--- src/rtl/acc_unit_if.sv ---
// acc_unit_if: control/datapath bundle between the control unit and acc_unit.
//   master : drives i_enable, i_op, i_operand; observes accumulator and status
//   slave  : the accumulator unit itself
interface acc_unit_if #(
   parameter int unsigned E_BITS = 16
);
   logic              i_enable;
   logic [2:0]        i_op;
   logic [E_BITS-1:0] i_operand;
   logic [E_BITS-1:0] o_acc;
   logic              o_zero;
   logic              o_neg;
   logic              o_carry;
   logic              o_ovf;
   logic              o_full;
   logic              o_empty;
   logic              o_err;

   modport master (
      output i_enable, i_op, i_operand,
      input  o_acc, o_zero, o_neg, o_carry, o_ovf, o_full, o_empty, o_err
   );

   modport slave (
      input  i_enable, i_op, i_operand,
      output o_acc, o_zero, o_neg, o_carry, o_ovf, o_full, o_empty, o_err
   );
endinterface

--- src/rtl/acc_unit.sv ---
// acc_unit: accumulator with load/add/sub/and/clear, status flags and a
// LIFO shadow stack for saving/restoring the accumulator.
//   i_clock : rising-edge clock
//   i_reset : asynchronous active-low reset
//   bus     : acc_unit_if.slave (i_enable, i_op, i_operand in;
//             o_acc, o_zero, o_neg, o_carry, o_ovf, o_full, o_empty, o_err out)
module acc_unit #(
   parameter int unsigned E_BITS = 16,
   parameter int unsigned DEPTH  = 4,
   parameter bit          SAT    = 1'b0
) (
   input  logic      i_clock,
   input  logic      i_reset,
   acc_unit_if.slave bus
);
   localparam int unsigned CW = $clog2(DEPTH + 1);
   localparam int unsigned AW = (DEPTH > 1) ? $clog2(DEPTH) : 1;
   localparam logic [E_BITS-1:0] MAX_POS = {1'b0, {(E_BITS-1){1'b1}}};
   localparam logic [E_BITS-1:0] MAX_NEG = {1'b1, {(E_BITS-1){1'b0}}};

   typedef enum logic [2:0] {
      OP_NOP  = 3'b000,
      OP_LOAD = 3'b001,
      OP_ADD  = 3'b010,
      OP_SUB  = 3'b011,
      OP_AND  = 3'b100,
      OP_PUSH = 3'b101,
      OP_POP  = 3'b110,
      OP_CLR  = 3'b111
   } op_e;

   logic [E_BITS-1:0] r_acc;
   logic              r_carry;
   logic              r_ovf;
   logic              r_err;
   logic              r_full;
   logic              r_empty;
   logic [CW-1:0]     r_count;
   logic [E_BITS-1:0] r_stack [DEPTH];

   op_e               w_op;
   logic [E_BITS:0]   w_sum;
   logic [E_BITS:0]   w_diff;
   logic              w_add_ovf;
   logic              w_sub_ovf;
   logic [E_BITS-1:0] w_clamp;
   logic [AW-1:0]     w_pop_idx;
   logic [E_BITS-1:0] w_acc_nxt;
   logic              w_carry_nxt;
   logic              w_ovf_nxt;
   logic              w_err_nxt;
   logic [CW-1:0]     w_cnt_nxt;
   logic              w_push;

   // Arithmetic at E_BITS+1 so the top bit is the raw carry/borrow
   assign w_op      = op_e'(bus.i_op);
   assign w_sum     = {1'b0, r_acc} + {1'b0, bus.i_operand};
   assign w_diff    = {1'b0, r_acc} - {1'b0, bus.i_operand};
   assign w_add_ovf = (r_acc[E_BITS-1] == bus.i_operand[E_BITS-1]) &&
                      (w_sum[E_BITS-1] != r_acc[E_BITS-1]);
   assign w_sub_ovf = (r_acc[E_BITS-1] != bus.i_operand[E_BITS-1]) &&
                      (w_diff[E_BITS-1] != r_acc[E_BITS-1]);
   // On overflow of either op the true result has the sign of the accumulator
   assign w_clamp   = r_acc[E_BITS-1] ? MAX_NEG : MAX_POS;
   assign w_pop_idx = AW'(r_count - CW'(1));

   // Next-state decode
   always_comb begin
      w_acc_nxt   = r_acc;
      w_carry_nxt = r_carry;
      w_ovf_nxt   = r_ovf;
      w_err_nxt   = 1'b0;
      w_cnt_nxt   = r_count;
      w_push      = 1'b0;
      if (bus.i_enable) begin
         case (w_op)
            OP_NOP:  ;
            OP_LOAD: w_acc_nxt = bus.i_operand;
            OP_ADD: begin
               w_carry_nxt = w_sum[E_BITS];
               w_ovf_nxt   = w_add_ovf;
               w_acc_nxt   = (SAT && w_add_ovf) ? w_clamp : w_sum[E_BITS-1:0];
            end
            OP_SUB: begin
               w_carry_nxt = w_diff[E_BITS];
               w_ovf_nxt   = w_sub_ovf;
               w_acc_nxt   = (SAT && w_sub_ovf) ? w_clamp : w_diff[E_BITS-1:0];
            end
            OP_AND:  w_acc_nxt = r_acc & bus.i_operand;
            OP_PUSH: begin
               if (r_full) begin
                  w_err_nxt = 1'b1;
               end else begin
                  w_push    = 1'b1;
                  w_cnt_nxt = r_count + CW'(1);
               end
            end
            OP_POP: begin
               if (r_empty) begin
                  w_err_nxt = 1'b1;
               end else begin
                  w_acc_nxt = r_stack[w_pop_idx];
                  w_cnt_nxt = r_count - CW'(1);
               end
            end
            OP_CLR: begin
               w_acc_nxt   = '0;
               w_carry_nxt = 1'b0;
               w_ovf_nxt   = 1'b0;
            end
            default: ;
         endcase
      end
   end

   // Architectural state; full/empty are registered decodes of the next count
   always_ff @(posedge i_clock or negedge i_reset) begin
      if (!i_reset) begin
         r_acc   <= '0;
         r_carry <= 1'b0;
         r_ovf   <= 1'b0;
         r_err   <= 1'b0;
         r_count <= '0;
         r_full  <= 1'b0;
         r_empty <= 1'b1;
      end else begin
         r_acc   <= w_acc_nxt;
         r_carry <= w_carry_nxt;
         r_ovf   <= w_ovf_nxt;
         r_err   <= w_err_nxt;
         r_count <= w_cnt_nxt;
         r_full  <= (w_cnt_nxt == CW'(DEPTH));
         r_empty <= (w_cnt_nxt == '0);
      end
   end

   // Stack storage needs no reset: the count alone defines valid entries
   always_ff @(posedge i_clock) begin
      if (w_push) r_stack[AW'(r_count)] <= r_acc;
   end

   assign bus.o_acc   = r_acc;
   assign bus.o_zero  = (r_acc == '0);
   assign bus.o_neg   = r_acc[E_BITS-1];
   assign bus.o_carry = r_carry;
   assign bus.o_ovf   = r_ovf;
   assign bus.o_full  = r_full;
   assign bus.o_empty = r_empty;
   assign bus.o_err   = r_err;
endmodule

--- src/flat_wrapper.sv ---
// flat-port wrapper written by rule: the top's interface ports become plain ports
module acc_unit_flat 
#(
   parameter int unsigned E_BITS = 16,
   parameter int unsigned DEPTH  = 4,
   parameter bit          SAT    = 1'b0
)
  (i_clock, i_reset, bus_i_enable, bus_i_op, bus_i_operand, bus_o_acc, bus_o_zero, bus_o_neg, bus_o_carry, bus_o_ovf, bus_o_full, bus_o_empty, bus_o_err);
  acc_unit_if #(.E_BITS(E_BITS)) bus_i ();
  input  logic i_clock;
  input  logic i_reset;
  input wire logic [$bits(bus_i.i_enable)-1:0] bus_i_enable;
  input wire logic [$bits(bus_i.i_op)-1:0] bus_i_op;
  input wire logic [$bits(bus_i.i_operand)-1:0] bus_i_operand;
  output wire logic [$bits(bus_i.o_acc)-1:0] bus_o_acc;
  output wire logic [$bits(bus_i.o_zero)-1:0] bus_o_zero;
  output wire logic [$bits(bus_i.o_neg)-1:0] bus_o_neg;
  output wire logic [$bits(bus_i.o_carry)-1:0] bus_o_carry;
  output wire logic [$bits(bus_i.o_ovf)-1:0] bus_o_ovf;
  output wire logic [$bits(bus_i.o_full)-1:0] bus_o_full;
  output wire logic [$bits(bus_i.o_empty)-1:0] bus_o_empty;
  output wire logic [$bits(bus_i.o_err)-1:0] bus_o_err;
  assign bus_i.i_enable = bus_i_enable;
  assign bus_i.i_op = bus_i_op;
  assign bus_i.i_operand = bus_i_operand;
  assign bus_o_acc = bus_i.o_acc;
  assign bus_o_zero = bus_i.o_zero;
  assign bus_o_neg = bus_i.o_neg;
  assign bus_o_carry = bus_i.o_carry;
  assign bus_o_ovf = bus_i.o_ovf;
  assign bus_o_full = bus_i.o_full;
  assign bus_o_empty = bus_i.o_empty;
  assign bus_o_err = bus_i.o_err;
  acc_unit #(.E_BITS(E_BITS), .DEPTH(DEPTH), .SAT(SAT)) u_core (.i_clock(i_clock), .i_reset(i_reset), .bus(bus_i));
endmodule
--- config.mk ---
export PLATFORM = ihp-sg13g2
export DESIGN_NAME = acc_unit_flat
export DESIGN_NICKNAME = d
export VERILOG_FILES = /design/src/rtl/acc_unit_if.sv /design/src/rtl/acc_unit.sv /design/src/flat_wrapper.sv
export SDC_FILE = /design/constraint.sdc
export NUM_CORES = 1
export LEC_CHECK = 0
export ABC_AREA = 1
export BUFFER_PORTS_ARGS = -buffer_cell sg13g2_buf_2
export CAP_MARGIN = 20
export CORE_MARGIN = 20
export CORE_UTILIZATION = 58
export CTS_BUF_LIST = sg13g2_buf_4
export DETAILED_ROUTE_END_ITERATION = 8
export PLACE_DENSITY = 0.79
export REMOVE_ABC_BUFFERS = 1
export SLEW_MARGIN = 20
export SYNTH_ARGS = -nofsm -noshare
export SYNTH_HDL_FRONTEND = slang
export SYNTH_SLANG_ARGS = --single-unit
export TNS_END_PERCENT = 100
--- constraint.sdc ---
create_clock -name i_clock -period 2.85 [get_ports i_clock]
set_input_delay 0.285 -clock i_clock [delete_from_list [all_inputs] [get_ports i_clock]]
set_output_delay 0.285 -clock i_clock [all_outputs]
set_load 0.005 [all_outputs]
## Word level (Yosys, flattened, before mapping)

Memories as Yosys holds them, arrays and structs flattened.
Cells that the tools add are included.

| storage, ports and cells | value |
|---|---|
| flip-flop bits (word level) | 24 |
| output and inout bits | 23 |
| bits in writable memories | 64 |
| logic and storage cells | 51 |
| memories kept | 1 |

Memory list:

| memory | words | bits a word | read ports | clocked after Yosys merged registers in | wr ports | RTL line | source |
|---|---|---|---|---|---|---|---|
| u_core.r_stack | 4 | 16 | 1 | 0 | 1 | acc_unit.sv:39 | `logic [E_BITS-1:0] r_stack [DEPTH];` |

| operators by class | value |
|---|---|
| reduce and logical (&&, ||, !) cells | 8 |
| add/sub/neg operators | 4 |
| multiplexer cells | 17 |
| bitwise operators | 1 |
| equality and inequality tests | 13 |

Operators with widths:

| cell | number |
|---|---|
| 16-bit case mux with 6 select lines | 1 |
| 16-bit by 16-bit adder with 17-bit output | 1 |
| 16-bit by 16-bit subtractor with 17-bit output | 1 |
| 16-bit bitwise AND | 1 |
| 16-bit zero test | 1 |
| 16-bit 2-to-1 mux | 1 |
| 3-bit == test, second input constant | 5 |
| 3-bit 2-to-1 mux | 3 |
| 1-bit 2-to-1 mux | 8 |
| 3-bit by 2-bit == test with 1-bit output, second input constant | 2 |
| 1-bit case mux with 3 select lines | 2 |
| 3-bit case mux with 2 select lines | 1 |
| 6-bit nonzero test | 1 |
| 3-bit by 1-bit adder with 3-bit output, second input constant | 1 |
| 3-bit by 1-bit == test with 1-bit output, second input constant | 1 |
| 3-bit zero test | 1 |
| 1-bit inequality test | 3 |
| 3-bit AND reduction | 1 |
| 3-bit nonzero test | 1 |
| 3-bit by 1-bit subtractor with 3-bit output, second input constant | 1 |
| 1-bit logical AND | 2 |
| 2-bit inequality test, second input constant | 1 |
| 1-bit case mux with 2 select lines | 1 |
| 2-bit AND reduction | 1 |
| 1-bit == test | 1 |

## Depth between registers and ports, before layout

Gate-level depths: netlist of run 1.

| logic depth | value |
|---|---|
| word-level depth | 5 |
| depth in mapped cells | 30 |

## Least setup slack after synthesis of run 1

No wires, ideal clock.

| timing path | value |
|---|---|
| path kind | input to register |
| start point | input port bus_i_operand[1] |
| end point | register u_core.r_acc[13] (netlist: u_core.bus.o_acc[13]) |
| path buffers | 0 |
| stages on the path | 26 |
| setup slack | 1.021 ns |
| data arrival time | 1.709 ns |
| path through | xnor2_1 > nand2_2 > nand2_2 > nand2_2 > nand2_2 > nand2_2 > nand2_2 > nand2_2 > nand2_2 > nand2_2 > nand2_2 > nand2_2 > nand2_2 > nand2_2 > nand2_2 > nand2_2 > nand2_2 > nand2_2 > nand2_2 > nand2_2 > nand2_2 > nand2_2 > o21ai_1 > xnor2_1 > nand2_2 > a21oi_2 |

| between the ends | value |
|---|---|
| cells in the longest elaborated chain, start to end | 2 |
| elaborated cells on any way between the ends | 3 |
| those cells by class | 2 x add/sub; 1 x mux |

Ends and longest elaborated chain:

| element | RTL line | source |
|---|---|---|
| start, declared | flat_wrapper.sv:14 | `input wire logic [$bits(bus_i.i_operand)-1:0] bus_i_operand;` |
| 16-bit by 16-bit subtractor with 17-bit output or 16-bit by 16-bit adder with 17-bit output (tied branches) | acc_unit.sv:58, acc_unit.sv:57 |  |
| 16-bit case mux with 6 select lines (*) | acc_unit.sv:76 | `case (w_op)` |
| end signal, assigned | acc_unit.sv:127 | `r_acc <= w_acc_nxt;` |
| end, declared | acc_unit.sv:32 | `logic [E_BITS-1:0] r_acc;` |

Mark *: on every way between the ends. The rest lies on a longest branch, timed or not.
A chain may end at the register's enable or synchronous reset.

## Final worst setup path of run 1

| timing path | value |
|---|---|
| start point | register u_core.r_acc[1] (netlist: u_core.bus.o_acc[1]) |
| end point | register u_core.r_acc[15] (netlist: u_core.bus.o_acc[15]) |

| between the ends | value |
|---|---|
| cells in the longest elaborated chain, start to end | 2 |
| elaborated cells on any way between the ends | 3 |
| those cells by class | 2 x add/sub; 1 x mux |

Ends and longest elaborated chain:

| element | RTL line |
|---|---|
| 16-bit by 16-bit subtractor with 17-bit output or 16-bit by 16-bit adder with 17-bit output (tied branches) | acc_unit.sv:58, acc_unit.sv:57 |
| 16-bit case mux with 6 select lines (*) | acc_unit.sv:76 |

Marked as above.

==> out/summary.txt, run 1 <==
====================================================================================================
Result of the run ..................................................................... finished, violations left
Violated checks ....................................................................... max-fanout violations
Source of the worst register-to-register timing path .................................. u_core.bus.o_acc[1]
Flip-flop and latch count after synthesis .............................................           88
Diode count ...........................................................................            0
Sw frac ...............................................................................        29.1%
H-tree depth reported by CTS ..........................................................            4
Biggest area consumer among synthesized cells .........................................     dfrbpq_1
Static leakage ........................................................................     0.366 uW
Tmin final ............................................................................      2130 ps
Sequential cell area ..................................................................   4310 sq um
Share of post-route cells with drive strength above 1 .................................        14.1%
Die Wd ................................................................................       168 um
Metal2 wire length ....................................................................    10,300 um
Floorplan die height ..................................................................       168 um
Weighted congestion reported at the end of routability-driven placement ...............        0.497
Antenna violations before repair ......................................................            0
Via count of the first global-routing pass ............................................        4,979
Internal portion of total power .......................................................      2900 uW
Global-route wire length before repair ................................................    31,600 um
Highest net fanout along the worst path ...............................................            5
Net load switching power ..............................................................      1190 uW
Sort of element at the end of the critical path .......................................         flop
Dominant cells by area after synthesis ................................................ dfrbpq_1, nand2_1, o21ai_1
Synth unique cells ....................................................................           30
Post-CTS Repair Setup Buffers .........................................................            0
Number of setup violations in the final report ........................................            0
Count of warnings emitted by yosys ....................................................            1
Clock share of power ..................................................................        12.7%
Min-delay worst type .................................................................. input port to asynchronous set/reset pin
Number of vias in the routed layout ...................................................        5,188
Fin. Hold Viols .......................................................................            0
Share of the clock period used by the worst path after layout .........................        74.6%
Number of buffers added to fix hold violations after cts ..............................            0
Mapped Avg Cell Area ..................................................................   13.7 sq um
Share of the synthesized area in the top cell type ....................................        45.1%
Net count reported at finish ..........................................................          855
Final setup skew ......................................................................      7.55 ps
Start point of the critical path ...................................................... u_core.bus.o_acc[1]
TritonCTS Buffers .....................................................................           17
Setup CP Type ......................................................................... flop to flop
Post-route setup TNS ..................................................................         0 ps
CTS tree ..............................................................................        built
Cell depth of the worst setup path ....................................................           25
Metal4 wire length ....................................................................       881 um
Number of cells traversed by the worst register-to-register path ......................           25
Die area .............................................................................. 28,400 sq um
Slew Viols, Final .....................................................................            0
CP dominant cell by count .............................................................      nand2_2
Power per cell area ...................................................................  379 nW/um^2
Buffer cell driving the clock tree root ...............................................        buf_4
Initial Util ..........................................................................        59.9%
Number of port buffers ................................................................           44
Unrepaired setup endpoints after global routing .......................................        false
Final cell utilization of the core ....................................................        67.4%
Number of max-fanout violations in the final report ...................................            1
Actual transition at the worst max-transition pin .....................................       360 ps
DR WL/cell ............................................................................      23.7 um
Highest cell delay on the worst timing path ...........................................       260 ps
Maximum vdd drop ......................................................................     0.0115 V
Normalized max-slew margin ............................................................        85.6%
Worst Setup Start Kind ................................................................         flop
Leading post-synthesis cells by instance count ........................................ nand2_1, dfrbpq_1, o21ai_1
Cell family contributing the most delay on the critical path .......................... simple AND/OR/NAND/NOR gates
Metal3 wire length ....................................................................      8730 um
Pin count of the biggest net entering global routing ..................................           17
Area growth from synthesis to layout ..................................................        12.6%
Area used by multi-input combinational logic ..........................................   4590 sq um
Top flip-flop cell by instance count after synthesis ..................................     dfrbpq_1
Quantity of gates resized following cts ...............................................            0
Hpwl dp ...............................................................................    15,500 um
Row count .............................................................................           33
Core ar. .............................................................................. 16,000 sq um
Reg-to-Reg End ........................................................................ u_core.bus.o_acc[15]
Worst Setup EP ........................................................................ u_core.bus.o_acc[15]
Req. time, crit path ..................................................................      3020 ps
Total wire length .....................................................................    19,900 um
Number of fillers in the final layout .................................................          858
Via-per-instance ratio ................................................................         6.18
Latest clock arrival within the worst-skew pair .......................................       290 ps
Mapped Cells ..........................................................................          698
Most frequent cell after synthesis ....................................................      nand2_1
Sequential cell area fraction in the yosys report .....................................        45.1%
Slowest cell on the critical path .....................................................     dfrbpq_1
Number of well taps ...................................................................            0
Count of clock tree sinks .............................................................           88
Setup slack, reg-to-reg ...............................................................       720 ps
Count of pins on the block boundary ...................................................           45
Buf+Inv Stages, Crit Path .............................................................            0
GR Overflow Total .....................................................................            0
Combinational share of power ..........................................................        27.0%
MaxCap Viol Count .....................................................................            0
Arr. time, crit path ..................................................................      2300 ps
DRC errors left .......................................................................            0
Violation count after the first detailed-routing iteration ............................          310
Global routing usage summed across all routing layers .................................        9.63%
Max Clock Freq ........................................................................      470 MHz
Residual antenna-violating net count after detailed routing ...........................            0
Maximum root-to-sink buffer count .....................................................            2
Pre-antenna DRT Iters .................................................................            4
Sequential fraction of design power ...................................................        60.3%
Clock-pin slew reported for the worst setup and hold paths after clock tree synthesis .        50 ps
Post-synthesis instance area ..........................................................   9570 sq um
====================================================================================================
## metrics by stage
step | worst slack, ps | power, uW | cell area (sq um) | cells | hold slack, ps
floorplan | 1020 | 3180 | 9770 | 727 | 268
global placement | 783 | 3510 | 10500 | 814 | 278
detailed placement | 664 | 3560 | 10500 | 814 | 282
CTS | 730 | 4070 | 10800 | 839 | 192
global route | 508 | 4290 | 10800 | 839 | 173
finish | 722 | 4080 | 10800 | 839 | 201
## metal layers
| layer | up-vias | share of wire, % | GRT usage (%) |
|---|---|---|---|
| Metal1 | 2622 | - | - |
| Metal2 | 2388 | 52 | 24.6 |
| Metal3 | 173 | 44 | 15.0 |
| Metal4 | 5 | 4.4 | 0 |
| Metal5 | - | 0.17 | 0 |
## state kept, by name (all words and copies together), names as in the netlist
name and count:
u_core.bus.o_empty 1, u_core.bus.o_carry 1, u_core.r_stack 64, u_core.bus.o_ovf 1
u_core.bus.o_err 1, u_core.bus.o_acc 16, u_core.r_count 3, u_core.bus.o_full 1
## cell type report
class	count	area share, %
Clock buffer	17	2.29
Inverter	68	3.82
Tie cell	64	4.31
Timing Repair Buffer	87	6.60
Multi-Input combinational cell	507	42.6
Sequential cell	88	40.0
Clock inverter	8	0.404
## worst min path at each step
| stage | to | slack, ps | depth (start not counted) |
|---|---|---|---|
| 3_5_place_dp | u_core.r_stack[1][14] | 280 | 2 |
| 5_1_grt | u_core.r_count[2] | 170 | 1 |
| 2_1_floorplan | u_core.r_stack[0][0] | 270 | 2 |
| 6_report | u_core.r_count[2] | 200 | 1 |
| 3_3_place_gp | u_core.r_stack[1][3] | 280 | 2 |
| 4_1_cts | u_core.r_count[2] | 190 | 1 |
## worst register-to-register path, stage delays in order (launching register included)
cell      delay (ps)
dfrbpq_1         260
xnor2_1          190
nand2_2           80
nand2_2           50
nand2_2           60
nand2_2           50
nand2_2           70
nand2_2           40
nand2_2           60
nand2_2           50
nand2_2           60
nand2_2           40
nand2_2           70
nand2_2           40
nand2_2           70
nand2_2           40
nand2_2           50
nand2_2           50
nand2_2           60
nand2_2           40
nand2_2           60
nand2_2           50
nand4_1          190
nand3_1           90
nand3_1          110
a21oi_2           90
## kinds of logic (layout without fill, tap and decap cells)
logic type	Yosys count	count (layout)	share of synthesized area [%]
other cells	1	64	0.0758
flops	88	88	45.1
simple gates	310	310	27.5
compound gates	186	186	18.7
buf+inv	102	180	6.96
xor+xnor	11	11	1.67
## layout by cell type (no fill, tap or decap), types with 17 or more instances in the layout
| cell type | Yosys | routed |
|---|---|---|
| tiehi | 1 | 64 |
| nand3_1 | 36 | 36 |
| a22oi_1 | 44 | 44 |
| buf_1 | 33 | 43 |
| dfrbpq_1 | 88 | 88 |
| nor2_1 | 38 | 38 |
| buf_2 | 0 | 44 |
| nand2_2 | 39 | 39 |
| o21ai_1 | 83 | 83 |
| inv_1 | 61 | 69 |
| buf_4 | 1 | 17 |
| nand2_1 | 139 | 139 |
| a21oi_1 | 54 | 54 |
## power groups by stage
stage / clock network [uW] / registers, uW / logic [uW]
after floorplan: 0 / 2430 / 745
after global placement: 0 / 2470 / 1040
after detailed placement: 0 / 2480 / 1080
after CTS: 526 / 2460 / 1090
after global routing: 574 / 2490 / 1230
final: 517 / 2460 / 1100
Power figures use the tool's default switching activity.
==> inputs of run 2 (changes only) <==
CORE_UTILIZATION = 56   (was 58)
PLACE_DENSITY = 0.8   (was 0.79)
clock period = 1.93 ns   (was 2.85 ns; I/O delays follow)
==> out/summary.txt, run 2 (synthesis gave the netlist of run 1 again) <==
====================================================================================================
Area used by multi-input combinational logic ..........................................   4630 sq um   was 4590 sq um
H-tree depth reported by CTS ..........................................................            4   unchanged
Tmin final ............................................................................      2090 ps   was 2130 ps
Leading cell types in the layout, fill and taps excluded .............................. nand2_1, buf_1, dfrbpq_1   was nand2_1, dfrbpq_1, o21ai_1
Register bank with the most flops ..................................................... u_core.r_stack   unchanged
Req. time, crit path ..................................................................      2100 ps   was 3020 ps
Arr. time, crit path ..................................................................      2260 ps   was 2300 ps
Largest register FFs ..................................................................           64   unchanged
Metal3 wire length ....................................................................      8970 um   was 8730 um
Row count .............................................................................           33   unchanged
Final Hold Slack ......................................................................       125 ps   was 201 ps
Core ar. .............................................................................. 16,300 sq um   was 16,000 sq um
Sw frac ...............................................................................        29.0%   was 29.1%
Combinational share of power ..........................................................        29.2%   was 27.0%
Latest clock arrival within the worst-skew pair .......................................       290 ps   about the same
Slew Viols, Final .....................................................................            0   unchanged
Sort of element at the end of the critical path .......................................         flop   unchanged
Share of post-route cells with drive strength above 1 .................................        15.1%   was 14.1%
Power per cell area ...................................................................  541 nW/um^2   was 379 nW/um^2
Via count of the first global-routing pass ............................................        5,375   was 4,979
Clock-pin slew reported for the worst setup and hold paths after clock tree synthesis .        50 ps   about the same
MaxCap Viol Count .....................................................................            0   unchanged
Metal2 wire length ....................................................................    10,600 um   was 10,300 um
Number of port buffers ................................................................           44   unchanged
Worst Setup Start Kind ................................................................         flop   unchanged
Violation count after the first detailed-routing iteration ............................          292   was 310
Die area .............................................................................. 29,100 sq um   was 28,400 sq um
Sequential cell area ..................................................................   4310 sq um   about the same
Net count reported at finish ..........................................................          930   was 855
Via-per-instance ratio ................................................................         6.05   was 6.18
Internal portion of total power .......................................................      4380 uW   was 2900 uW
Global routing usage summed across all routing layers .................................        10.1%   was 9.63%
Number of setup violations in the final report ........................................            7   was 0
Total instance count after detailed placement .........................................          838   was 814
DRC errors left .......................................................................            0   unchanged
Setup CP Type ......................................................................... flop to flop   unchanged
Count of pins on the block boundary ...................................................           45   unchanged
Weighted congestion reported at the end of routability-driven placement ...............        0.483   was 0.497
Number of well taps ...................................................................            0   unchanged
Number of buffers added to fix hold violations after cts ..............................            0   unchanged
Area growth from synthesis to layout ..................................................        19.1%   was 12.6%
Pre-antenna DRT Iters .................................................................            4   unchanged
TritonCTS Buffers .....................................................................           17   unchanged
Final critical-path setup slack .......................................................      -163 ps   was 722 ps
Clock share of power ..................................................................        12.0%   was 12.7%
Static leakage ........................................................................     0.360 uW   was 0.366 uW
Post-Place Cell Area .................................................................. 10,700 sq um   was 10,500 sq um
Diode count ...........................................................................            0   unchanged
Total wire length .....................................................................    21,300 um   was 19,900 um
Pin count of the biggest net entering global routing ..................................           17   unchanged
Maximum vdd drop ......................................................................    0.00825 V   was 0.0115 V
GR Overflow Total .....................................................................            0   unchanged
Violated checks ....................................................................... max-fanout violations, negative setup slack   was max-fanout violations
Actual transition at the worst max-transition pin .....................................       486 ps   was 360 ps
Floorplan die height ..................................................................       171 um   was 168 um
Most common cell after layout, fill and taps aside ....................................      nand2_1   unchanged
Die Wd ................................................................................       171 um   was 168 um
Post-layout instance count excluding filler cells .....................................          914   was 839
Highest net fanout along the worst path ...............................................            4   was 5
Result of the run ..................................................................... finished, violations left   unchanged
Number of vias in the routed layout ...................................................        5,526   was 5,188
Final cell utilization of the core ....................................................        70.0%   was 67.4%
Fin. Hold Viols .......................................................................            0   unchanged
Number of max-fanout violations in the final report ...................................            1   unchanged
Buffer cell driving the clock tree root ...............................................        buf_4   unchanged
Metal4 wire length ....................................................................      1770 um   was 881 um
Residual antenna-violating net count after detailed routing ...........................            0   unchanged
Min-delay worst type .................................................................. input port to asynchronous set/reset pin   unchanged
Final Instance Area ................................................................... 11,400 sq um   was 10,800 sq um
Antenna violations before repair ......................................................            0   unchanged
Net load switching power ..............................................................      1790 uW   was 1190 uW
Setup slack, reg-to-reg ...............................................................      -160 ps   was 720 ps
Sequential fraction of design power ...................................................        58.8%   was 60.3%
Hpwl dp ...............................................................................    15,700 um   was 15,500 um
DR WL/cell ............................................................................      23.3 um   was 23.7 um
Max Clock Freq ........................................................................      478 MHz   was 470 MHz
Share of the clock period used by the worst path after layout .........................         108%   was 74.6%
CTS tree ..............................................................................        built   unchanged
Initial Util ..........................................................................        58.8%   was 59.9%
Global-route wire length before repair ................................................    33,800 um   was 31,600 um
Normalized max-slew margin ............................................................        80.6%   was 85.6%
Unrepaired setup endpoints after global routing .......................................         true   was false
Final setup skew ......................................................................      7.79 ps   was 7.55 ps
Number of fillers in the final layout .................................................          815   was 858
Maximum root-to-sink buffer count .....................................................            2   unchanged
Count of clock tree sinks .............................................................           88   unchanged
====================================================================================================
[run 2: changes by cell type in the layout (fill, tap and decap cells not counted), sizes merged]
cell,previous run,this run
buf,104,179
[run 2: power groups by stage]
stage | registers, uW | logic, uW | clock network (uW)
3_3_place_gp | 3640 | 1580 | 0
3_5_place_dp | 3660 | 1640 | 0
4_1_cts | 3630 | 1720 | 760
2_1_floorplan | 3590 | 1100 | 0
5_1_grt | 3670 | 2020 | 831
6_report | 3630 | 1800 | 741
[run 2: per-stage QoR]
stage | power, uW | TNS (ps) | setup slack [ps]
after global placement | 5220 | -11.7 | -11.7
after floorplan | 4690 | 0 | 115
final | 6170 | -905 | -163
after global routing | 6520 | -2370 | -334
after CTS | 6100 | 0 | 8.07
after detailed placement | 5290 | -327 | -135
[run 2: repair_timing]
action	in CTS	in global routing
gates resized for setup	4	9
cloned	0	0
endpoints found under the setup margin	6	9
endpoints found under the hold margin	0	0
setup buffers	45	15
pin swaps	2	12
[run 2: final cells by class]
cell class / instances / area share, %
multi-input cells: 507 / 40.7
repair buffers: 162 / 11.2
flip-flops and latches: 88 / 37.9
inverters: 68 / 3.61
clock inverters: 8 / 0.382
clock buffers: 17 / 2.17
tie cells: 64 / 4.08
[run 2: critical path: stages (launching register included)]
cell      delay, ps
dfrbpq_2        220
inv_4            40
nand2_2          40
nand3b_1        140
nand2_2          60
buf_2            90
nand2_2          60
nand2_2          40
nand2_2          60
nand2_2          40
nand3_1         100
nand2_2          60
nand2_2          60
nand2_2          50
nand3_1          90
nand3_1          70
nand3_1         130
nand2b_2         60
nand3_1         100
nand2_2          60
nand2_2          60
nand2_2          90
nor2_2           40
nor2_1           80
a21oi_2          80
a21oi_2          60
[run 2: worst paths after layout]
| path | start | end | depth (start not counted) |
|---|---|---|---|
| min in group i_clock | bus_i_enable | u_core.bus.o_err | 3 |
| max reg2reg | u_core.bus.o_acc[1] | u_core.bus.o_acc[15] | 25 |
| max in group asynchronous | i_reset | u_core.bus.o_acc[7] | 3 |
| max | u_core.bus.o_acc[1] | u_core.bus.o_acc[15] | 25 |
| min reg2reg | u_core.r_stack[2][11] | u_core.r_stack[2][11] | 2 |
| min | i_reset | u_core.r_count[0] | 1 |
[run 2: per-layer routing]
metal / up-vias / track usage, % / share of wire (%)
Metal1: 2783 / - / -
Metal2: 2470 / 25.4 / 50
Metal3: 273 / 15.0 / 42
Metal4: 0 / 1.12 / 8.3
Metal5: - / 0 / 0
==> inputs of run 3 (changes only) <==
ABC_AREA = default   (was 1)
CORE_UTILIZATION = 57   (was 56)
==> out/summary.txt, run 3 <==
====================================================================================================
Result of the run ..................................................................... finished, violations left   unchanged
Violated checks ....................................................................... max-fanout violations   was max-fanout violations, negative setup slack
Sequential cell area fraction in the yosys report .....................................        38.6%   was 45.1%
Static leakage ........................................................................     0.476 uW   was 0.360 uW
Final setup skew ......................................................................      5.11 ps   was 7.79 ps
Die Wd ................................................................................       180 um   was 171 um
Share of the clock period used by the worst path after layout .........................        94.3%   was 108%
Largest register FFs ..................................................................           64   unchanged
Violation count after the first detailed-routing iteration ............................          425   was 292
Total wire length .....................................................................    23,800 um   was 21,300 um
Number of port buffers ................................................................           44   unchanged
Post-synthesis instance area .......................................................... 11,200 sq um   was 9570 sq um
Metal2 wire length ....................................................................    12,200 um   was 10,600 um
Antenna violations before repair ......................................................            0   unchanged
Slew Viols, Final .....................................................................            0   unchanged
H-tree depth reported by CTS ..........................................................            4   unchanged
Weighted congestion reported at the end of routability-driven placement ...............        0.488   was 0.483
Pin count of the biggest net entering global routing ..................................           17   unchanged
Number of well taps ...................................................................            0   unchanged
Fin. Hold Viols .......................................................................            0   unchanged
Synth unique cells ....................................................................           34   was 30
Biggest area consumer among synthesized cells .........................................     dfrbpq_1   unchanged
Pre-antenna DRT Iters .................................................................            4   unchanged
Arr. time, crit path ..................................................................      2010 ps   was 2260 ps
Maximum vdd drop ......................................................................    0.00604 V   was 0.00825 V
Global-route wire length before repair ................................................    37,100 um   was 33,800 um
Unrepaired setup endpoints after global routing .......................................        false   was true
Final Hold Slack ......................................................................      94.9 ps   was 125 ps
DR WL/cell ............................................................................      27.9 um   was 23.3 um
Maximum root-to-sink buffer count .....................................................            2   unchanged
Leading cell types in the layout, fill and taps excluded .............................. dfrbpq_1, buf_1, mux2_1   was nand2_1, buf_1, dfrbpq_1
Clock-pin slew reported for the worst setup and hold paths after clock tree synthesis .        50 ps   about the same
Share of post-route cells with drive strength above 1 .................................        9.48%   was 15.1%
Hpwl dp ...............................................................................    18,300 um   was 15,700 um
Min-delay worst type .................................................................. input port to flop   was input port to asynchronous set/reset pin
Worst Setup Start Kind ................................................................         flop   unchanged
Top metal layer carrying routed signals ...............................................       Metal5   was Metal4
Number of vias in the routed layout ...................................................        5,746   was 5,526
DRC errors left .......................................................................            0   unchanged
Normalized max-slew margin ............................................................        84.4%   was 80.6%
Most common cell after layout, fill and taps aside ....................................     dfrbpq_1   was nand2_1
Most frequent cell after synthesis ....................................................     dfrbpq_1   was nand2_1
Req. time, crit path ..................................................................      2120 ps   was 2100 ps
GR Overflow Total .....................................................................            0   unchanged
Post-Place Cell Area .................................................................. 12,000 sq um   was 10,700 sq um
Net count reported at finish ..........................................................          870   was 930
Share of the synthesized area in the top cell type ....................................        38.6%   was 45.1%
Metal4 wire length ....................................................................      2040 um   was 1770 um
Sort of element at the end of the critical path .......................................         flop   unchanged
Initial Util ..........................................................................        58.7%   was 58.8%
CTS tree ..............................................................................        built   unchanged
Dominant cells by area after synthesis ................................................ dfrbpq_1, mux2_1, mux4_1   was dfrbpq_1, nand2_1, o21ai_1
Number of setup violations in the final report ........................................            0   was 7
Flip-flop and latch count after synthesis .............................................           88   unchanged
Final Instance Area ................................................................... 12,400 sq um   was 11,400 sq um
Actual transition at the worst max-transition pin .....................................       390 ps   was 486 ps
Leading post-synthesis cells by instance count ........................................ dfrbpq_1, mux2_1, nor2_1   was nand2_1, dfrbpq_1, o21ai_1
Highest net fanout along the worst path ...............................................            7   was 4
Power per cell area ...................................................................  561 nW/um^2   was 541 nW/um^2
Count of pins on the block boundary ...................................................           45   unchanged
Mapped Cells ..........................................................................          711   was 698
Latest clock arrival within the worst-skew pair .......................................       300 ps   was 290 ps
Setup CP Type ......................................................................... flop to flop   unchanged
Via-per-instance ratio ................................................................         6.73   was 6.05
Number of max-fanout violations in the final report ...................................            1   unchanged
Residual antenna-violating net count after detailed routing ...........................            0   unchanged
Count of clock tree sinks .............................................................           88   unchanged
Count of warnings emitted by yosys ....................................................            1   unchanged
Die area .............................................................................. 32,400 sq um   was 29,100 sq um
Row count .............................................................................           36   was 33
Max Clock Freq ........................................................................      549 MHz   was 478 MHz
Register bank with the most flops ..................................................... u_core.r_stack   unchanged
Global routing usage summed across all routing layers .................................        10.1%   about the same
Core ar. .............................................................................. 19,000 sq um   was 16,300 sq um
Top flip-flop cell by instance count after synthesis ..................................     dfrbpq_1   unchanged
TritonCTS Buffers .....................................................................           17   unchanged
Number of fillers in the final layout .................................................          957   was 815
Metal3 wire length ....................................................................      9490 um   was 8970 um
Number of buffers added to fix hold violations after cts ..............................            0   unchanged
Tmin final ............................................................................      1820 ps   was 2090 ps
MaxCap Viol Count .....................................................................            0   unchanged
Floorplan die height ..................................................................       180 um   was 171 um
Buffer cell driving the clock tree root ...............................................        buf_4   unchanged
Area growth from synthesis to layout ..................................................        10.8%   was 19.1%
Via count of the first global-routing pass ............................................        5,593   was 5,375
Mapped Avg Cell Area ..................................................................   15.7 sq um   was 13.7 sq um
Diode count ...........................................................................            0   unchanged
====================================================================================================
==> run 3: cell types whose count changed in the layout (fill, tap and decap cells not counted), sizes merged, moves of 21 or more <==
cell	previous run	this run
a221oi	1	22
a22oi	44	17
buf	179	142
inv	76	42
mux2	0	68
nand2	178	59
nor2	42	64
o21ai	83	56
==> run 3: cell families after synthesis <==
kind of cell	after synthesis	share of synthesized area (%)
and+or+nand+nor	253	19.6
AOI/OAI and AO/OA	151	14.1
buffers and inverters	104	6.98
DFF	88	38.6
muxes	85	16.9
xor gates and xnor gates	29	3.77
other	1	0.0651
==> run 3: per-stage QoR <==
step | util (%) | cells | total power [uW] | TNS (ps) | setup slack [ps]
final | 65.1 | 854 | 6940 | 0 | 110
after global routing | 65.1 | 854 | 7270 | 0 | 3.44
after CTS | 64.5 | 843 | 6890 | 0 | 83.1
after detailed placement | 63.0 | 818 | 6110 | 0 | 30.4
after global placement | 63.0 | 818 | 6000 | 0 | 98.7
after floorplan | - | 704 | 5370 | -976 | -61.0
==> run 3: layer usage <==
metal / track usage (%) / vias to the layer above
Metal5: 0.111 / -
Metal4: 0.876 / 18
Metal3: 14.3 / 360
Metal2: 26.4 / 2578
Metal1: - / 2790
==> run 3: layout make-up <==
| type | count | area (sq um) | area share [%] |
|---|---|---|---|
| multi-input cells | 518 | 6070 | 49.1 |
| inverters | 34 | 185 | 1.50 |
| repair buffers | 125 | 1040 | 8.42 |
| flip-flops and latches | 88 | 4320 | 34.9 |
| tie cells | 64 | 464 | 3.76 |
| clock buffers | 17 | 247 | 2.00 |
| clock inverters | 8 | 43.5 | 0.352 |
==> run 3: what timing repair did <==
| item | CTS | global route |
|---|---|---|
| resized for setup | 0 | 6 |
| hold endpoints to repair | 0 | 0 |
| setup endpoints to repair | 0 | 7 |
| setup buffers | 0 | 11 |
==> run 3: path summary, 6_finish.rpt <==
check | from | to | slack [ps] | cells past startpoint
max in group asynchronous | i_reset | u_core.bus.o_acc[5] | 1450 | 2
worst min-delay path | bus_i_enable | u_core.bus.o_err | 90 | 2
worst max register to register | u_core.bus.o_acc[2] | u_core.bus.o_acc[11] | 110 | 10
min in group asynchronous | i_reset | u_core.bus.o_ovf | 120 | 1
worst max-delay path | u_core.bus.o_acc[2] | u_core.bus.o_acc[11] | 110 | 10
worst min register to register | u_core.bus.o_ovf | u_core.bus.o_ovf | 300 | 2
==> run 3: power by group <==
group	switching (uW)	internal [uW]	total [uW]
registers	318	3390	3710
clock network	436	334	770
logic	1200	1260	2460
==> run 3: worst max-delay path, stage by stage, from the launching register on <==
cell      delay, ps
dfrbpq_1        260
nand2b_1        110
and3_1          110
or4_1           230
nand2_1         100
a221oi_1        100
nand3b_1        270
a21o_1          180
nand3_1          60
mux2_1          170
a21o_1          110
